File: config.mk
export PLATFORM = ihp-sg13g2
export DESIGN_NAME = counter_sequencer_flat
export DESIGN_NICKNAME = d
export VERILOG_FILES = /design/src/rtl/counter_seq_pkg.sv /design/src/rtl/counter_sequencer_if.sv /design/src/rtl/counter_seq_table.sv /design/src/rtl/counter_sequencer.sv /design/src/flat_wrapper.sv
export SDC_FILE = /design/constraint.sdc
export NUM_CORES = 1
export LEC_CHECK = 0
export ABC_AREA = 1
export BUFFER_PORTS_ARGS = -buffer_cell sg13g2_buf_4
export CAP_MARGIN = 20
export CORE_ASPECT_RATIO = 1.5
export CORE_MARGIN = 18
export CORE_UTILIZATION = 48
export CTS_CLUSTER_DIAMETER = 30
export DETAILED_ROUTE_END_ITERATION = 8
export PLACE_DENSITY = 0.76
export SLEW_MARGIN = 40
export SYNTH_ARGS = -nofsm -noshare
export SYNTH_HDL_FRONTEND = slang
export SYNTH_HIERARCHICAL = 1
export SYNTH_SLANG_ARGS = --single-unit
File: constraint.sdc
create_clock -name clk -period 2.85 [get_ports clk]
set_input_delay 0.57 -clock clk [delete_from_list [all_inputs] [get_ports clk]]
set_output_delay 0.57 -clock clk [all_outputs]
set_load 0.01 [all_outputs]
File: src/rtl/counter_seq_pkg.sv
`default_nettype none
// ============================================================================
// Module      : counter_seq_pkg
// Description : Shared types and constants for the counter step sequencer:
//               FSM state encoding, step-table entry layout, control bits.
// Revision    : 1.0 - initial release
// ============================================================================
package counter_seq_pkg;

    // Field widths of one step-table entry. The sequencer's WIDTH and REP_W
    // parameters default to these and must agree with them.
    localparam int STEP_PERIOD_W = 8;
    localparam int STEP_REP_W    = 8;

    // Position of the mode bit inside the 8-bit counter control word.
    localparam int CTRL_MODE_BIT = 0;

    typedef enum logic [1:0] {
        IDLE = 2'd0,
        LOAD = 2'd1,
        RUN  = 2'd2,
        DONE = 2'd3
    } state_t;

    // One program step: counter period, mode (1 = triangle, 0 = sawtooth)
    // and number of complete count cycles minus one.
    typedef struct packed {
        logic [STEP_PERIOD_W-1:0] period;
        logic                     mode;
        logic [STEP_REP_W-1:0]    rep;
    } step_t;

endpackage
`default_nettype wire

File: src/rtl/counter_sequencer_if.sv
`default_nettype none
// ============================================================================
// Module      : counter_sequencer_if
// Description : Link between the step sequencer (master) and the up/down
//               counter it drives (slave).
// Revision    : 1.0 - initial release
// ============================================================================
interface counter_sequencer_if #(
    parameter int WIDTH = 8
);
    logic [WIDTH-1:0] cnt_value;
    logic [WIDTH-1:0] cnt_period;
    logic [7:0]       cnt_control;
    logic             cnt_enable;
    logic             cnt_clear_n;

    modport master (
        input  cnt_value,
        output cnt_period,
        output cnt_control,
        output cnt_enable,
        output cnt_clear_n
    );

    modport slave (
        output cnt_value,
        input  cnt_period,
        input  cnt_control,
        input  cnt_enable,
        input  cnt_clear_n
    );
endinterface
`default_nettype wire

File: src/rtl/counter_seq_table.sv
`default_nettype none
// ============================================================================
// Module      : counter_seq_table
// Description : DEPTH-entry step table. Synchronous write, asynchronous
//               reads (full entry on port A, period only on port B),
//               asynchronous active-low clear of all entries.
// Revision    : 1.0 - initial release
// ============================================================================
module counter_seq_table
    import counter_seq_pkg::*;
#(
    parameter int DEPTH = 4,
    parameter int AW    = 2
) (
    input  wire logic                     clk,
    input  wire logic                     reset,
    input  wire logic                     i_we,
    input  wire logic [AW-1:0]            i_waddr,
    input  wire step_t                    i_wdata,
    input  wire logic [AW-1:0]            i_raddr_a,
    output step_t                         o_rdata_a,
    input  wire logic [AW-1:0]            i_raddr_b,
    output logic [STEP_PERIOD_W-1:0]      o_period_b
);

    step_t r_mem [DEPTH];

    // Table storage: cleared by reset, one entry written per strobe.
    always_ff @(posedge clk or negedge reset) begin
        if (!reset) begin
            for (int i = 0; i < DEPTH; i++) begin
                r_mem[i] <= '0;
            end
        end else if (i_we) begin
            r_mem[i_waddr] <= i_wdata;
        end
    end

    assign o_rdata_a  = r_mem[i_raddr_a];
    assign o_period_b = r_mem[i_raddr_b].period;

endmodule
`default_nettype wire

File: src/rtl/counter_sequencer.sv
`default_nettype none
// ============================================================================
// Module      : counter_sequencer
// Description : Programmable step sequencer for one period/control up-down
//               counter. Each table step runs the counter for (repeat+1)
//               complete count cycles, then advances; done pulses at the
//               end of the program.
//               Optional build macro COUNTER_SEQ_LOOP_EN: at end of program
//               restart from step 0 instead of finishing.
// Revision    : 1.0 - initial release
// ============================================================================
module counter_sequencer
    import counter_seq_pkg::*;
#(
    parameter int WIDTH = STEP_PERIOD_W,
    parameter int DEPTH = 4,
    parameter int AW    = 2,
    parameter int REP_W = STEP_REP_W
) (
    input  wire logic             clk,
    input  wire logic             reset,
    input  wire logic             cfg_we,
    input  wire logic [AW-1:0]    cfg_addr,
    input  wire logic [WIDTH-1:0] cfg_period,
    input  wire logic             cfg_mode,
    input  wire logic [REP_W-1:0] cfg_repeat,
    input  wire logic             start,
    input  wire logic             stop,
    output logic                  busy,
    output logic                  done,
    output logic [AW-1:0]         step_idx,
    counter_sequencer_if.master   cnt
);

    state_t             r_state;
    state_t             w_next_state;
    logic [AW-1:0]      r_step_idx;
    logic [AW-1:0]      w_next_step;
    logic [REP_W-1:0]   r_rep_cnt;
    logic               r_prev_nz;
    logic [WIDTH-1:0]   r_cnt_period;
    logic [7:0]         r_cnt_control;
    logic               r_cnt_enable;
    logic               r_cnt_clear_n;
    logic               r_busy;
    logic               r_done;

    step_t              w_wdata;
    step_t              w_cur;
    logic [AW-1:0]      w_rd_addr;
    logic [AW-1:0]      w_nxt_idx;
    logic [WIDTH-1:0]   w_nxt_period;
    logic               w_table_we;
    logic               w_cmpl;
    logic               w_rep_last;
    logic               w_last;

    // In IDLE the program always starts at entry 0, whatever step_idx holds.
    assign w_rd_addr  = (r_state == IDLE) ? '0 : r_step_idx;
    assign w_nxt_idx  = r_step_idx + AW'(1);
    assign w_table_we = cfg_we && !r_busy;
    assign w_wdata    = '{period: cfg_period, mode: cfg_mode, rep: cfg_repeat};

    counter_seq_table #(
        .DEPTH (DEPTH),
        .AW    (AW)
    ) u_table (
        .clk        (clk),
        .reset      (reset),
        .i_we       (w_table_we),
        .i_waddr    (cfg_addr),
        .i_wdata    (w_wdata),
        .i_raddr_a  (w_rd_addr),
        .o_rdata_a  (w_cur),
        .i_raddr_b  (w_nxt_idx),
        .o_period_b (w_nxt_period)
    );

    // A count cycle ends when the counter returns to zero after being nonzero.
    assign w_cmpl     = (r_state == RUN) && (cnt.cnt_value == '0) && r_prev_nz;
    assign w_rep_last = (r_rep_cnt == w_cur.rep);
    assign w_last     = (r_step_idx == AW'(DEPTH - 1)) || (w_nxt_period == '0);

    // State and step index registers.
    always_ff @(posedge clk or negedge reset) begin
        if (!reset) begin
            r_state    <= IDLE;
            r_step_idx <= '0;
        end else begin
            r_state    <= w_next_state;
            r_step_idx <= w_next_step;
        end
    end

    // Next-state and step-advance decisions.
    always_comb begin
        w_next_state = r_state;
        w_next_step  = r_step_idx;
        unique case (r_state)
            IDLE: begin
                if (start && !stop) begin
                    w_next_step  = '0;
                    w_next_state = (w_cur.period == '0) ? DONE : LOAD;
                end
            end
            LOAD: begin
                w_next_state = stop ? IDLE : RUN;
            end
            RUN: begin
                if (stop) begin
                    w_next_state = IDLE;
                end else if (w_cmpl && w_rep_last) begin
                    if (w_last) begin
`ifdef COUNTER_SEQ_LOOP_EN
                        w_next_step  = '0;
                        w_next_state = LOAD;
`else
                        w_next_state = DONE;
`endif
                    end else begin
                        w_next_step  = w_nxt_idx;
                        w_next_state = LOAD;
                    end
                end
            end
            DONE: begin
                w_next_state = IDLE;
            end
            default: begin
                w_next_state = IDLE;
            end
        endcase
    end

    // Step datapath: latch counter setup in LOAD, track repeats in RUN.
    always_ff @(posedge clk or negedge reset) begin
        if (!reset) begin
            r_cnt_period  <= '0;
            r_cnt_control <= '0;
            r_rep_cnt     <= '0;
            r_prev_nz     <= 1'b0;
        end else if (r_state == LOAD) begin
            r_cnt_period                 <= w_cur.period;
            r_cnt_control                <= '0;
            r_cnt_control[CTRL_MODE_BIT] <= w_cur.mode;
            r_rep_cnt                    <= '0;
            r_prev_nz                    <= 1'b0;
        end else if (r_state == RUN) begin
            r_prev_nz <= (cnt.cnt_value != '0);
            if (w_cmpl && !w_rep_last) begin
                r_rep_cnt <= r_rep_cnt + REP_W'(1);
            end
        end
    end

    // Registered status and counter strobes, decoded from the next state.
    always_ff @(posedge clk or negedge reset) begin
        if (!reset) begin
            r_cnt_enable  <= 1'b0;
            r_cnt_clear_n <= 1'b0;
            r_busy        <= 1'b0;
            r_done        <= 1'b0;
        end else begin
            r_cnt_enable  <= (w_next_state == RUN);
            r_cnt_clear_n <= (w_next_state != LOAD);
            r_busy        <= (w_next_state == LOAD) || (w_next_state == RUN);
            r_done        <= (w_next_state == DONE);
        end
    end

    assign busy            = r_busy;
    assign done            = r_done;
    assign step_idx        = r_step_idx;
    assign cnt.cnt_period  = r_cnt_period;
    assign cnt.cnt_control = r_cnt_control;
    assign cnt.cnt_enable  = r_cnt_enable;
    assign cnt.cnt_clear_n = r_cnt_clear_n;

endmodule
`default_nettype wire

File: src/flat_wrapper.sv
// flat-port wrapper written by rule: the top's interface ports become plain ports
module counter_sequencer_flat import counter_seq_pkg::*;
#(
    parameter int WIDTH = STEP_PERIOD_W,
    parameter int DEPTH = 4,
    parameter int AW    = 2,
    parameter int REP_W = STEP_REP_W
)
  (clk, reset, cfg_we, cfg_addr, cfg_period, cfg_mode, cfg_repeat, start, stop, busy, done, step_idx, cnt_cnt_value, cnt_cnt_period, cnt_cnt_control, cnt_cnt_enable, cnt_cnt_clear_n);
  counter_sequencer_if #(.WIDTH(WIDTH)) cnt_i ();
  input  wire logic clk;
  input  wire logic reset;
  input  wire logic cfg_we;
  input  wire logic [AW-1:0] cfg_addr;
  input  wire logic [WIDTH-1:0] cfg_period;
  input  wire logic cfg_mode;
  input  wire logic [REP_W-1:0] cfg_repeat;
  input  wire logic start;
  input  wire logic stop;
  output logic busy;
  output logic done;
  output logic [AW-1:0] step_idx;
  input wire logic [$bits(cnt_i.cnt_value)-1:0] cnt_cnt_value;
  output wire logic [$bits(cnt_i.cnt_period)-1:0] cnt_cnt_period;
  output wire logic [$bits(cnt_i.cnt_control)-1:0] cnt_cnt_control;
  output wire logic [$bits(cnt_i.cnt_enable)-1:0] cnt_cnt_enable;
  output wire logic [$bits(cnt_i.cnt_clear_n)-1:0] cnt_cnt_clear_n;
  assign cnt_i.cnt_value = cnt_cnt_value;
  assign cnt_cnt_period = cnt_i.cnt_period;
  assign cnt_cnt_control = cnt_i.cnt_control;
  assign cnt_cnt_enable = cnt_i.cnt_enable;
  assign cnt_cnt_clear_n = cnt_i.cnt_clear_n;
  counter_sequencer #(.WIDTH(WIDTH), .DEPTH(DEPTH), .AW(AW), .REP_W(REP_W)) u_core (.clk(clk), .reset(reset), .cfg_we(cfg_we), .cfg_addr(cfg_addr), .cfg_period(cfg_period), .cfg_mode(cfg_mode), .cfg_repeat(cfg_repeat), .start(start), .stop(stop), .busy(busy), .done(done), .step_idx(step_idx), .cnt(cnt_i));
endmodule
==> impl_results.rst, run 1 <==
.. list-table::
   :header-rows: 1

   * - Metric
     - Value
   * - Transition at the pin with the smallest max-transition slack
     - 357 ps
   * - Global route total overflow
     - 0
   * - Number of global-route vias before repair
     - between 4000 and 5000
   * - Synthesis-stage register bit count
     - 94
   * - GR Util All Layers
     - just over 8%
   * - Number of antenna violations at the first check in global routing
     - 0
   * - Beginning of the critical path
     - u_core/step_idx[0]
   * - Crit start category
     - register
   * - TritonCTS clock tree
     - done
   * - Number of iterations in the first detailed-routing pass
     - 4
   * - Number of buffers added for setup after CTS
     - 0
   * - Die Span X
     - between 150 and 200 um
   * - Critical path, cell by cell
     - inv_1, a21oi_1, buf_1, nand2_1, nand2_1, nor2b_1, nor2_1, xnor2_1, nand2_1, nor2_2, nand2_2, nand2_1, nand2_2, buf_1, inv_4, nand2_1, o21ai_1
   * - Kind of critical path
     - register to register
   * - Setup TNS
     - 0 ps
   * - Final Hold Fails
     - 0
   * - CTS buffer count
     - 17
   * - Metal4 routed WL
     - between 800 and 900 um
   * - Last element of the critical path
     - u_core/r_rep_cnt[6]
   * - Taps Inserted
     - 0
   * - Cell at the root of the clock tree
     - buf_8
   * - Endpoints failing setup
     - 0
   * - Max-fanout violation count
     - 1
   * - Hold WS
     - 292 ps
   * - Wire length on Metal3
     - 7670 um
   * - Required time of the worst setup path
     - slightly above 3000 ps
   * - Reg2reg start
     - u_core/step_idx[0]
   * - Violations in the final reports
     - max-fanout violations
   * - FF-to-FF path depth
     - 17
   * - Average wire per standard cell
     - 23.5 um
   * - Crit path capture type
     - register
   * - Area growth, synth to finish
     - 13.4%
   * - Area inside the core boundary
     - 20300 um^2
   * - Reported max-cap violation count
     - 0
   * - Most used cell, CP
     - nand2_1
   * - Post-detailed-route count of antenna-violating nets
     - 0
   * - Lkg Pwr
     - between 600 and 700 nW
   * - Hold WC Path Type
     - register to register
   * - Wire length on Metal2
     - between 10000 and 15000 um
   * - Slack of the worst reg-to-reg path
     - about 700 ps
   * - Number of inserted diodes
     - 0
   * - Clock Latency Late Sink
     - ~300 ps
   * - Post-synthesis cell type count
     - 29
   * - Proportion of layout cells with a drive suffix above 1
     - ~14%
   * - Critical path peak fanout
     - 8
   * - Post-layout instance area
     - 11200 um^2
   * - # resized after CTS
     - 0
   * - Die area
     - 32400 um^2
   * - Post-Syn Area per Cell
     - approximately 14 um^2
   * - Worst hold stages
     - 2
   * - Instance count of the mapped netlist
     - around 720
   * - Maximum clock rate
     - around 0.47 GHz
   * - Commonest non-fill, non-tap cell in the layout
     - nand2_1
   * - Result of the run
     - finished, violations left
   * - Sequential-to-total area share from yosys stat
     - approximately 47%
   * - IO Count
     - between 50 and 60
   * - Power per Cell Area
     - around 410 nW/um^2
   * - Rel. slew slack
     - between 80 and 90%
   * - Buffer depth of the longest clock path
     - 2
   * - Number of buffers added to fix hold violations after cts
     - 0
   * - Num Clock Sinks
     - 94
   * - Max stage delay on crit path
     - roughly 300 ps
   * - Number of design-rule violations left by the first detailed-router iteration
     - around 290
   * - Detail Placement HPWL
     - between 10000 and 15000 um
   * - Post-synthesis instance area
     - roughly 9900 um^2
   * - Die Y
     - 212 um
   * - Fill count
     - ~1200
   * - Terminus of the critical flop-to-flop path
     - u_core/r_rep_cnt[6]
   * - Wirelength, routed
     - between 15000 and 20000 um
   * - Number of standard-cell rows in the floorplan
     - 46
   * - Count of warnings emitted by yosys
     - 5
   * - Time the final worst path needs with I/O delays and setup
     - between 2000 and 2500 ps
   * - Overall power of the completed layout
     - between 4 and 5 mW
   * - Commonest non-fill, non-tap cells in the layout
     - nand2_1, dfrbpq_1, nor2_1
   * - Unrepaired setup endpoints after global routing
     - false
   * - Initial core utilization
     - 48.7%
   * - Cell with the biggest individual delay on the critical path
     - a21oi_1
   * - Number of design rule violations left after detail routing
     - 0
   * - Routability Congestion
     - ~0.50
   * - Worst EP arrival
     - roughly 2300 ps
   * - Fin Clk Skew
     - approximately 6.4 ps
   * - Maximum number of pins on one net before global-route repair
     - 17
   * - Wire length of the first global-routing pass
     - 30300 um
   * - Fin nets
     - 835
   * - Peak supply drop
     - about 0.0063 V
   * - Clock-pin slew on the worst setup and hold paths
     - around 30 ps
   * - Dpl cell area
     - 10400 um^2
   * - Tcrit/Tclk final
     - roughly 75%
   * - Via density per instance
     - 5.96
   * - Total number of vias
     - about 4800
   * - Maximum level of the CTS H-tree
     - 4
   * - Number of buffers inserted by port buffering
     - between 40 and 50
   * - Slew Viols, Final
     - 0
[where the power goes]
group	switching (mW)	internal (mW)
Combinational	0.473	0.420
Clock	0.395	0.842
Sequential	0.180	2.31
Total	1.05	3.57
[Yosys cell counts (all sizes together)]
cell type | instances | area [um^2]
inv | 35 | 230
a22oi | 2 | 21.7
nor4 | 3 | 32.7
buf | 40 | 552
nand3 | 52 | 472
a21oi | 11 | 99.8
nand2 | 332 | 2520
o21ai | 8 | 72.6
xor2 | 1 | 14.5
mux2 | 5 | 90.7
xnor2 | 9 | 131
nand4 | 3 | 32.7
nor3 | 1 | 16.3
tielo | 1 | 7.26
nor2b | 36 | 330
dfrbpq | 94 | 4600
nand2b | 4 | 36.3
and2 | 1 | 9.07
nor2 | 78 | 599
[worst min-delay path by stage]
stage	startpoint	to
after floorplan	u_core/u_table/r_mem[61]	u_core/u_table/r_mem[61]
after detailed placement	u_core/u_table/r_mem[40]	u_core/u_table/r_mem[40]
after global placement	u_core/u_table/r_mem[67]	u_core/u_table/r_mem[67]
after global routing	u_core/u_table/r_mem[42]	u_core/u_table/r_mem[42]
after CTS	u_core/u_table/r_mem[40]	u_core/u_table/r_mem[40]
final	u_core/u_table/r_mem[61]	u_core/u_table/r_mem[61]
[flip-flops by register name, summed over array words and instances, names as in the netlist]
| signal | count |
|---|---|
| u_core/done | 1 |
| u_core/u_table/r_mem | 68 |
| u_core/r_rep_cnt | 8 |
| u_core/cnt.cnt_clear_n | 1 |
| u_core/r_prev_nz | 1 |
| u_core/cnt.cnt_period | 8 |
| u_core/cnt.cnt_control | 1 |
| u_core/r_state | 2 |
| u_core/busy | 1 |
| u_core/cnt.cnt_enable | 1 |
| u_core/step_idx | 2 |
[metrics by stage]
step | utilization, % | setup slack (ps) | cells
after floorplan | - | 1350 | 722
after global placement | 51.5 | 815 | 784
after detailed placement | 51.5 | 714 | 784
after CTS | 55.2 | 706 | 803
after global routing | 55.2 | 481 | 803
final | 55.2 | 703 | 803
[area by class of cell]
cell class / count / area [um^2] / area share [%]
clock buffer: 17 / 749 / 6.69
clock inverter: 2 / 10.9 / 0.0972
inverter: 35 / 230 / 2.06
timing repair buffer: 102 / 1070 / 9.59
sequential: 94 / 4600 / 41.1
multi-input combinational: 546 / 4480 / 40.0
tie: 7 / 50.8 / 0.454
[logic make-up after synthesis]
| logic type | Yosys count | share of synthesized area, % |
|---|---|---|
| AND/OR/NAND/NOR | 510 | 41.0 |
| flip-flops | 94 | 46.7 |
| buffers and inverters | 75 | 7.92 |
| AO/OA/AOI/OAI | 21 | 1.97 |
| XOR/XNOR | 10 | 1.47 |
| multiplexers | 5 | 0.919 |
| other | 1 | 0.0735 |
[critical path, delay by kind of cell (launching register included)]
family          cells  cell delay [ps]
xor+xnor            1              120
compound gates      2              340
buf+inv             4              600
flops               1              240
simple gates       10              710
[metal layers]
metal	track usage [%]	share of wire [%]
Metal5	0	0.053
Metal4	0.199	4.6
Metal3	11.5	41
Metal2	22.5	55
Power figures use the tool's default switching activity.
==> run 2: changes to the inputs <==
ABC_AREA = 0   (was 1)
PLACE_DENSITY = 0.8   (was 0.76)
clock period = 1.9 ns   (was 2.85 ns; I/O delays follow)
==> run 2 against run 1 <==
Net effect:
- the run still ends with max-fanout violations unresolved
- flip-flop and latch count unchanged
- sequential power up 46%
- worst setup slack worse by 570 ps
- clock skew is 0.93 ps higher
- first-iteration DRC count down 55%
- count of clock-buffer cells in the layout unchanged
- combinational power fell by 1%
- maximum frequency up 22%
- core utilization increased by 3.8 points
- power increased by 37%
- final cell count fell by 48%
- die area decreased by 13%
- critical path type unchanged
==> impl_results.rst, run 2 <==
.. list-table::
   :header-rows: 1

   * - Metric
     - Value
   * - Post-Syn Area per Cell
     - 26.1 um^2 (+89%)
   * - Required time of the worst setup path
     - 2070 ps (-950 ps)
   * - Number of placed instances, taps included
     - 393 (-50%)
   * - Top-area cell type share of the netlist area
     - 55.8% (+9.1 points)
   * - Average wire per standard cell
     - 33.7 um (+44%)
   * - Die Y
     - 197 um (-7.1%)
   * - Worst Hold Path EP
     - u_core/u_table/r_mem[18]
   * - Hold WC Path Type
     - input port to register
   * - Power per Cell Area
     - 635 nW/um^2 (+54%)
   * - Die Span X
     - 143 um (-6.5%)
   * - Fin nets
     - 449 (-46%)
   * - Number of iterations in the first detailed-routing pass
     - 4 (unchanged)
   * - Clock Latency Late Sink
     - 300 ps (about the same)
   * - Fin Clk Skew
     - 7.31 ps (+0.932 ps)
   * - Slew Viols, Final
     - 0 (unchanged)
   * - Endpoints failing setup
     - 0 (unchanged)
   * - Instance count of the mapped netlist
     - 316 (-56%)
   * - Number of global-route vias before repair
     - 3030 (-35%)
   * - Global route total overflow
     - 0 (unchanged)
   * - Setup TNS
     - 0 ps (unchanged)
   * - Fill count
     - 813 (-30%)
   * - Kind of critical path
     - register to register
   * - Number of buffers inserted by port buffering
     - 46 (unchanged)
   * - Sequential-to-total area share from yosys stat
     - 55.8% (+9.1 points)
   * - GR Util All Layers
     - 7.09% (-1.1 points)
   * - Maximum level of the CTS H-tree
     - 4 (unchanged)
   * - Worst hold stages
     - 2 (unchanged)
   * - Routability Congestion
     - 0.464 (-7.3%)
   * - Wire length on Metal2
     - 7960 um (-23%)
   * - Lkg Pwr
     - 515 nW (-18%)
   * - Final Hold Fails
     - 0 (unchanged)
   * - Violations in the final reports
     - max-fanout violations
   * - Buffer depth of the longest clock path
     - 2 (unchanged)
   * - Post-layout instance area
     - 9990 um^2 (-11%)
   * - Pre-CTS WS
     - 64.3 ps (-650 ps)
   * - Count of warnings emitted by yosys
     - 5 (unchanged)
   * - Taps Inserted
     - 0 (unchanged)
   * - Dpl cell area
     - 9130 um^2 (-13%)
   * - Overall power of the completed layout
     - 6.35 mW (+37%)
   * - Synthesis-stage register bit count
     - 94 (unchanged)
   * - Clock-pin slew on the worst setup and hold paths
     - 30 ps (about the same)
   * - Cell at the root of the clock tree
     - buf_8
   * - Reg2reg start
     - u_core/step_idx[0]
   * - Unrepaired setup endpoints after global routing
     - false
   * - Number of antenna violations at the first check in global routing
     - 0 (unchanged)
   * - Crit path capture type
     - register
   * - Hold WS
     - 282 ps (-9.66 ps)
   * - Wirelength, routed
     - 14100 um (-25%)
   * - Number of design rule violations left after detail routing
     - 0 (unchanged)
   * - Total number of vias
     - 2856 (-40%)
   * - Wire length of the first global-routing pass
     - 21700 um (-28%)
   * - Synth cell count leaders
     - dfrbpq_1, mux2_1, mux4_1
   * - Post-detailed-route count of antenna-violating nets
     - 0 (unchanged)
   * - Number of standard-cell rows in the floorplan
     - 42 (-8.7%)
   * - Via density per instance
     - 6.85 (+15%)
   * - Slack of the worst reg-to-reg path
     - 140 ps (-570 ps)
   * - Result of the run
     - finished, violations left
   * - Crit start category
     - register
   * - Area occupied by registers
     - 4600 um^2 (unchanged)
   * - Filler-free cell count of the finished design
     - 417 (-48%)
   * - Proportion of layout cells with a drive suffix above 1
     - 24.5% (+11 points)
   * - Terminus of the critical flop-to-flop path
     - u_core/busy
   * - Peak supply drop
     - 0.00540 V (-15%)
   * - Area growth, synth to finish
     - 21.0%
   * - Worst hold start
     - cfg_repeat[1]
   * - Rel. slew slack
     - 85.0% (-0.78 points)
   * - Multi-input gate area
     - 3400 um^2 (-24%)
   * - Num Clock Sinks
     - 94 (unchanged)
   * - Wire length on Metal3
     - 5790 um (-25%)
   * - Top_reg_cell synth
     - dfrbpq_1
   * - Worst setup slack after layout
     - 137 ps (-566 ps)
   * - Area inside the core boundary
     - 16900 um^2 (-17%)
   * - Post-synthesis instance area
     - 8250 um^2 (-16%)
   * - FF-to-FF path depth
     - 10 (-7)
   * - Transition at the pin with the smallest max-transition slack
     - 376 ps (+19.6 ps)
   * - Cell type contributing the most total cell area after synthesis
     - dfrbpq_1
   * - Number of inserted diodes
     - 0 (unchanged)
   * - Max-fanout violation count
     - 1 (unchanged)
   * - Commonest non-fill, non-tap cells in the layout
     - dfrbpq_1, mux2_1, buf_4
   * - Reported max-cap violation count
     - 0 (unchanged)
   * - Detail Placement HPWL
     - 10800 um (-28%)
   * - Worst EP arrival
     - 1940 ps (-370 ps)
   * - TritonCTS clock tree
     - done
   * - Number of design-rule violations left by the first detailed-router iteration
     - 128 (-55%)
   * - Initial core utilization
     - 48.8% (+0.12 points)
   * - Maximum clock rate
     - 0.567 GHz (+22%)
   * - Commonest non-fill, non-tap cell in the layout
     - dfrbpq_1
   * - Maximum number of pins on one net before global-route repair
     - 17 (unchanged)
   * - Register containing the most flip-flops in the final layout
     - u_core/u_table/r_mem
   * - Final design utilization
     - 59.1% (+3.8 points)
   * - Post-synthesis cell type count
     - 33 (+14%)
   * - Critical path peak fanout
     - 5 (-3)
   * - Most frequently used cell type in the post-synthesis netlist
     - dfrbpq_1
   * - Metal4 routed WL
     - 307 um (-65%)
   * - Time the final worst path needs with I/O delays and setup
     - 1760 ps (-384 ps)
   * - Leading cell types by total area after synthesis
     - dfrbpq_1, mux2_1, mux4_1
   * - Die area
     - 28100 um^2 (-13%)
   * - Tcrit/Tclk final
     - 92.8% (+17 points)
   * - IO Count
     - 54 (unchanged)
   * - Largest register FFs
     - 68 (unchanged)
   * - CTS buffer count
     - 17 (unchanged)
## run 2: worst max path at each step
stage                                   from          end  slack (ps)  depth (start not counted)
after floorplan           u_core/step_idx[0]  u_core/busy          40                         10
after global placement     u_core/r_state[1]  u_core/busy         110                         11
after detailed placement  u_core/step_idx[0]  u_core/busy          60                          9
after CTS                 u_core/step_idx[1]  u_core/busy          50                         10
after global routing       u_core/r_state[0]  u_core/busy           5                         10
final                     u_core/step_idx[0]  u_core/busy         140                         10
## run 2: worst max-delay path, stage by stage (launching register included)
cell	delay, ps
dfrbpq_1	180
inv_1	60
nor2_2	100
buf_4	140
mux4_1	240
xor2_1	110
nor4_2	250
nand4_1	150
a221oi_1	180
buf_2	140
xnor2_1	90
## run 2: cells by family after synthesis
logic type,count (synthesis),share of synthesized area (%)
AO/OA/AOI/OAI,13,1.56
XOR/XNOR,11,1.93
buffers and inverters,31,3.30
flip-flops,94,55.8
multiplexers,107,29.9
other,1,0.0879
AND/OR/NAND/NOR,59,7.45
## run 2: power by group
group / total, mW / internal [mW] / switching (mW)
combinational: 0.883 / 0.592 / 0.292
clock: 1.82 / 1.26 / 0.562
sequential: 3.64 / 3.40 / 0.237
total: 6.35 / 5.26 / 1.09
## run 2: per-layer routing
layer | vias to the layer above | share of wire, % | track usage, %
Metal4 | 2 | 2.2 | 0.0480
Metal1 | 1469 | - | -
Metal2 | 1324 | 57 | 18.5
Metal5 | - | 0.043 | 0
Metal3 | 61 | 41 | 10.6
## run 2: cell type report
type	count	area share, %
Clock buffer	17	7.50
Clock inverter	2	0.109
Inverter	10	0.618
Multi-Input combinational cell	190	34.0
Sequential cell	94	46.1
Tie cell	7	0.509
Timing Repair Buffer	97	11.2
## run 2: repair_timing
item                       CTS  global route
resized for setup            0            13
hold buffers                 0             0
setup endpoints to repair    0             6
hold endpoints to repair     0             0
setup buffers                0             5
==> run 3: changes to the inputs <==
PLACE_DENSITY = 0.77   (was 0.8)
clock period = 2.19 ns   (was 1.9 ns; I/O delays follow)
==> run 3 against run 2 <==
Net effect:
- the flow still finishes with violations (max-fanout violations)
- routed wire length rose by 2.0%
- core utilization fell by 0.93 points
- non-clock buffer count fell by 13
- maximum frequency fell by 12%
- hold slack improved by 36 ps
- power fell by 13%
- critical path depth rose by 2
- die area did not move
- combinational power fell by 16%
- cell area fell by 1.6%
- largest power group unchanged
==> impl_results.rst, run 3 (same netlist as run 2, synthesis figures left out) <==
.. list-table::
   :header-rows: 1

   * - Metric
     - Value
   * - Result of the run
     - finished, violations left
   * - Violations in the final reports
     - max-fanout violations
   * - Clock group share of total power
     - 28.9% (+0.2 points)
   * - Most used cell, CP
     - nor2_1
   * - Clock-pin slew on the worst setup and hold paths
     - 30 ps (about the same)
   * - Reported max-cap violation count
     - 0 (unchanged)
   * - Number of inserted diodes
     - 0 (unchanged)
   * - Internal power contribution
     - 4.55 mW (-13%)
   * - Tcrit/Tclk final
     - 91.2% (-1.6 points)
   * - Endpoints failing setup
     - 0 (unchanged)
   * - Kind of critical path
     - register to register
   * - Commonest non-fill, non-tap cells in the layout
     - dfrbpq_1, mux2_1, buf_4
   * - Number of design-rule violations left by the first detailed-router iteration
     - 113 (-12%)
   * - Final Hold Fails
     - 0 (unchanged)
   * - Initial core utilization
     - 48.8% (unchanged)
   * - Average wire per standard cell
     - 35.5 um (+5.3%)
   * - Dpl cell area
     - 9050 um^2 (-0.83%)
   * - Post-detailed-route count of antenna-violating nets
     - 0 (unchanged)
   * - Post-layout instance area
     - 9830 um^2 (-1.6%)
   * - Max stage delay on crit path
     - 240 ps (about the same)
   * - Power per Cell Area
     - 560 nW/um^2 (-12%)
   * - Wire length of the first global-routing pass
     - 22100 um (+2.1%)
   * - Fin nets
     - 436 (-2.9%)
   * - Detail Placement HPWL
     - 11200 um (+3.2%)
   * - Slack of the worst reg-to-reg path
     - 190 ps (+60 ps)
   * - Critical path peak fanout
     - 8 (+3)
   * - Hold WC Path Type
     - register to register
   * - Die Y
     - 197 um (unchanged)
   * - Area growth, synth to finish
     - 19.1%
   * - Wirelength, routed
     - 14300 um (+2.0%)
   * - Buffer depth of the longest clock path
     - 2 (unchanged)
   * - Number of standard-cell rows in the floorplan
     - 42 (unchanged)
   * - Number of global-route vias before repair
     - 3046 (+0.53%)
   * - Total number of vias
     - 2825 (-1.1%)
   * - Largest register FFs
     - 68 (unchanged)
   * - Num Clock Sinks
     - 94 (unchanged)
   * - Max-fanout violation count
     - 1 (unchanged)
   * - Number of buffers inserted by port buffering
     - 46 (unchanged)
   * - Fill count
     - 816 (+0.37%)
   * - Worst EP arrival
     - 2170 ps (+230 ps)
   * - Maximum clock rate
     - 0.501 GHz (-12%)
   * - Routability Congestion
     - 0.470 (+1.4%)
   * - Peak supply drop
     - 0.00333 V (-38%)
   * - Time the final worst path needs with I/O delays and setup
     - 2000 ps (+234 ps)
   * - Setup TNS
     - 0 ps (unchanged)
   * - IO Count
     - 54 (unchanged)
   * - Transition at the pin with the smallest max-transition slack
     - 361 ps (-15.2 ps)
   * - Taps Inserted
     - 0 (unchanged)
   * - Die area
     - 28100 um^2 (unchanged)
   * - Cell with the biggest individual delay on the critical path
     - nor4_2
   * - Sequential power share
     - 57.6% (+0.3 points)
   * - Number of iterations in the first detailed-routing pass
     - 4 (unchanged)
   * - Fin Clk Skew
     - 6.66 ps (-0.652 ps)
   * - Die Span X
     - 143 um (unchanged)
   * - Lkg Pwr
     - 526 nW (+2.1%)
   * - Unrepaired setup endpoints after global routing
     - false
   * - Number of antenna violations at the first check in global routing
     - 0 (unchanged)
   * - Power dissipated by switching net loads
     - 0.954 mW (-13%)
   * - CTS buffer count
     - 17 (unchanged)
   * - Multi-input gate area
     - 3370 um^2 (-0.85%)
   * - Register containing the most flip-flops in the final layout
     - u_core/u_table/r_mem
   * - Proportion of layout cells with a drive suffix above 1
     - 23.0% (-1.4 points)
   * - Via density per instance
     - 6.99 (+2.1%)
   * - Area inside the core boundary
     - 16900 um^2 (unchanged)
   * - Number of design rule violations left after detail routing
     - 0 (unchanged)
   * - Clock Latency Late Sink
     - 300 ps (about the same)
   * - Slew Viols, Final
     - 0 (unchanged)
   * - Critical path, cell by cell
     - nor2_1, nor2_1, buf_8, buf_4, mux4_1, xor2_1, nor4_2, nand4_1, a221oi_1, buf_2, buf_1, nor2_1
   * - GR Util All Layers
     - 7.26% (+0.16 points)
   * - TritonCTS clock tree
     - done
   * - Cell at the root of the clock tree
     - buf_8
   * - Area occupied by registers
     - 4600 um^2 (unchanged)
   * - Global route total overflow
     - 0 (unchanged)
   * - Commonest non-fill, non-tap cell in the layout
     - dfrbpq_1
   * - Maximum number of pins on one net before global-route repair
     - 17 (unchanged)
   * - Rel. slew slack
     - 85.6% (+0.61 points)
   * - Crit path capture type
     - register
   * - Required time of the worst setup path
     - 2370 ps (+300 ps)
   * - Number of buffers added to fix hold violations after cts
     - 0 (unchanged)
   * - Crit start category
     - register
   * - Switch share
     - 17.3% (+0.15 points)
   * - Maximum level of the CTS H-tree
     - 4 (unchanged)
   * - Combinational share of power
     - 13.5% (-0.4 points)
-- run 3: changes by cell type in the layout (fill, tap and decap cells not counted), moves of 2 or more --
cell / change
buf_1: -8
buf_2: -2
nor4_2: -2
nor4_1: +2
buf_4: -2
-- run 3: final timing paths --
kind                                                 end                    start  depth (start not counted)
worst max-delay path               u_core/cnt.cnt_enable        u_core/r_state[1]                         12
min in group asynchronous       u_core/u_table/r_mem[15]                    reset                          1
worst min register to register   u_core/u_table/r_mem[7]  u_core/u_table/r_mem[7]                          1
worst max register to register     u_core/cnt.cnt_enable        u_core/r_state[1]                         12
worst min-delay path             u_core/u_table/r_mem[7]  u_core/u_table/r_mem[7]                          1
max in group asynchronous       u_core/u_table/r_mem[64]                    reset                          4
-- run 3: final cells by class --
class                           instances  share of cell area, %
Timing Repair Buffer                   84                   10.0
Tie cell                                7                  0.517
Inverter                               10                  0.627
Multi-Input combinational cell        190                   34.3
Clock inverter                          2                  0.111
Clock buffer                           17                   7.62
Sequential cell                        94                   46.8
-- run 3: routing by layer --
metal | vias to the layer above | GRT usage [%] | wire length, um
Metal1 | 1445 | - | -
Metal2 | 1318 | 19.0 | 8100
Metal3 | 60 | 10.5 | 5820
Metal4 | 2 | 0.320 | 406
Metal5 | - | 0 | 1
-- run 3: power by group through the flow --
stage / registers (mW) / logic (mW) / clock network (mW)
floorplan: 3.11 / 0.489 / 0
global placement: 3.18 / 0.728 / 0
detailed placement: 3.19 / 0.748 / 0
CTS: 3.17 / 0.751 / 1.61
global route: 3.21 / 0.801 / 1.67
finish: 3.17 / 0.745 / 1.59
-- run 3: through the flow --
step / hold slack, ps / instances / setup slack [ps] / total power [mW] / utilization (%)
5_1_grt: 313 / 404 / 4.18 / 5.68 / 58.1
6_report: 319 / 404 / 192 / 5.50 / 58.1
3_3_place_gp: 299 / 383 / 177 / 3.90 / 53.5
3_5_place_dp: 314 / 383 / 111 / 3.93 / 53.5
4_1_cts: 318 / 402 / 64.7 / 5.53 / 58.0
2_1_floorplan: 285 / 322 / 239 / 3.60 / -
-- run 3: worst max-delay path: cells and delay by family, from the launching register on --
family,cells,cell delay [ps]
simple gates,5,640
buf+inv,4,470
flops,1,230
mux,1,230
compound gates,1,190
xor+xnor,1,110
-- run 3: timing repair --
| item | CTS | global route |
|---|---|---|
| setup buffers | 0 | 2 |
| setup endpoints to repair | 0 | 5 |
| resized for setup | 0 | 1 |
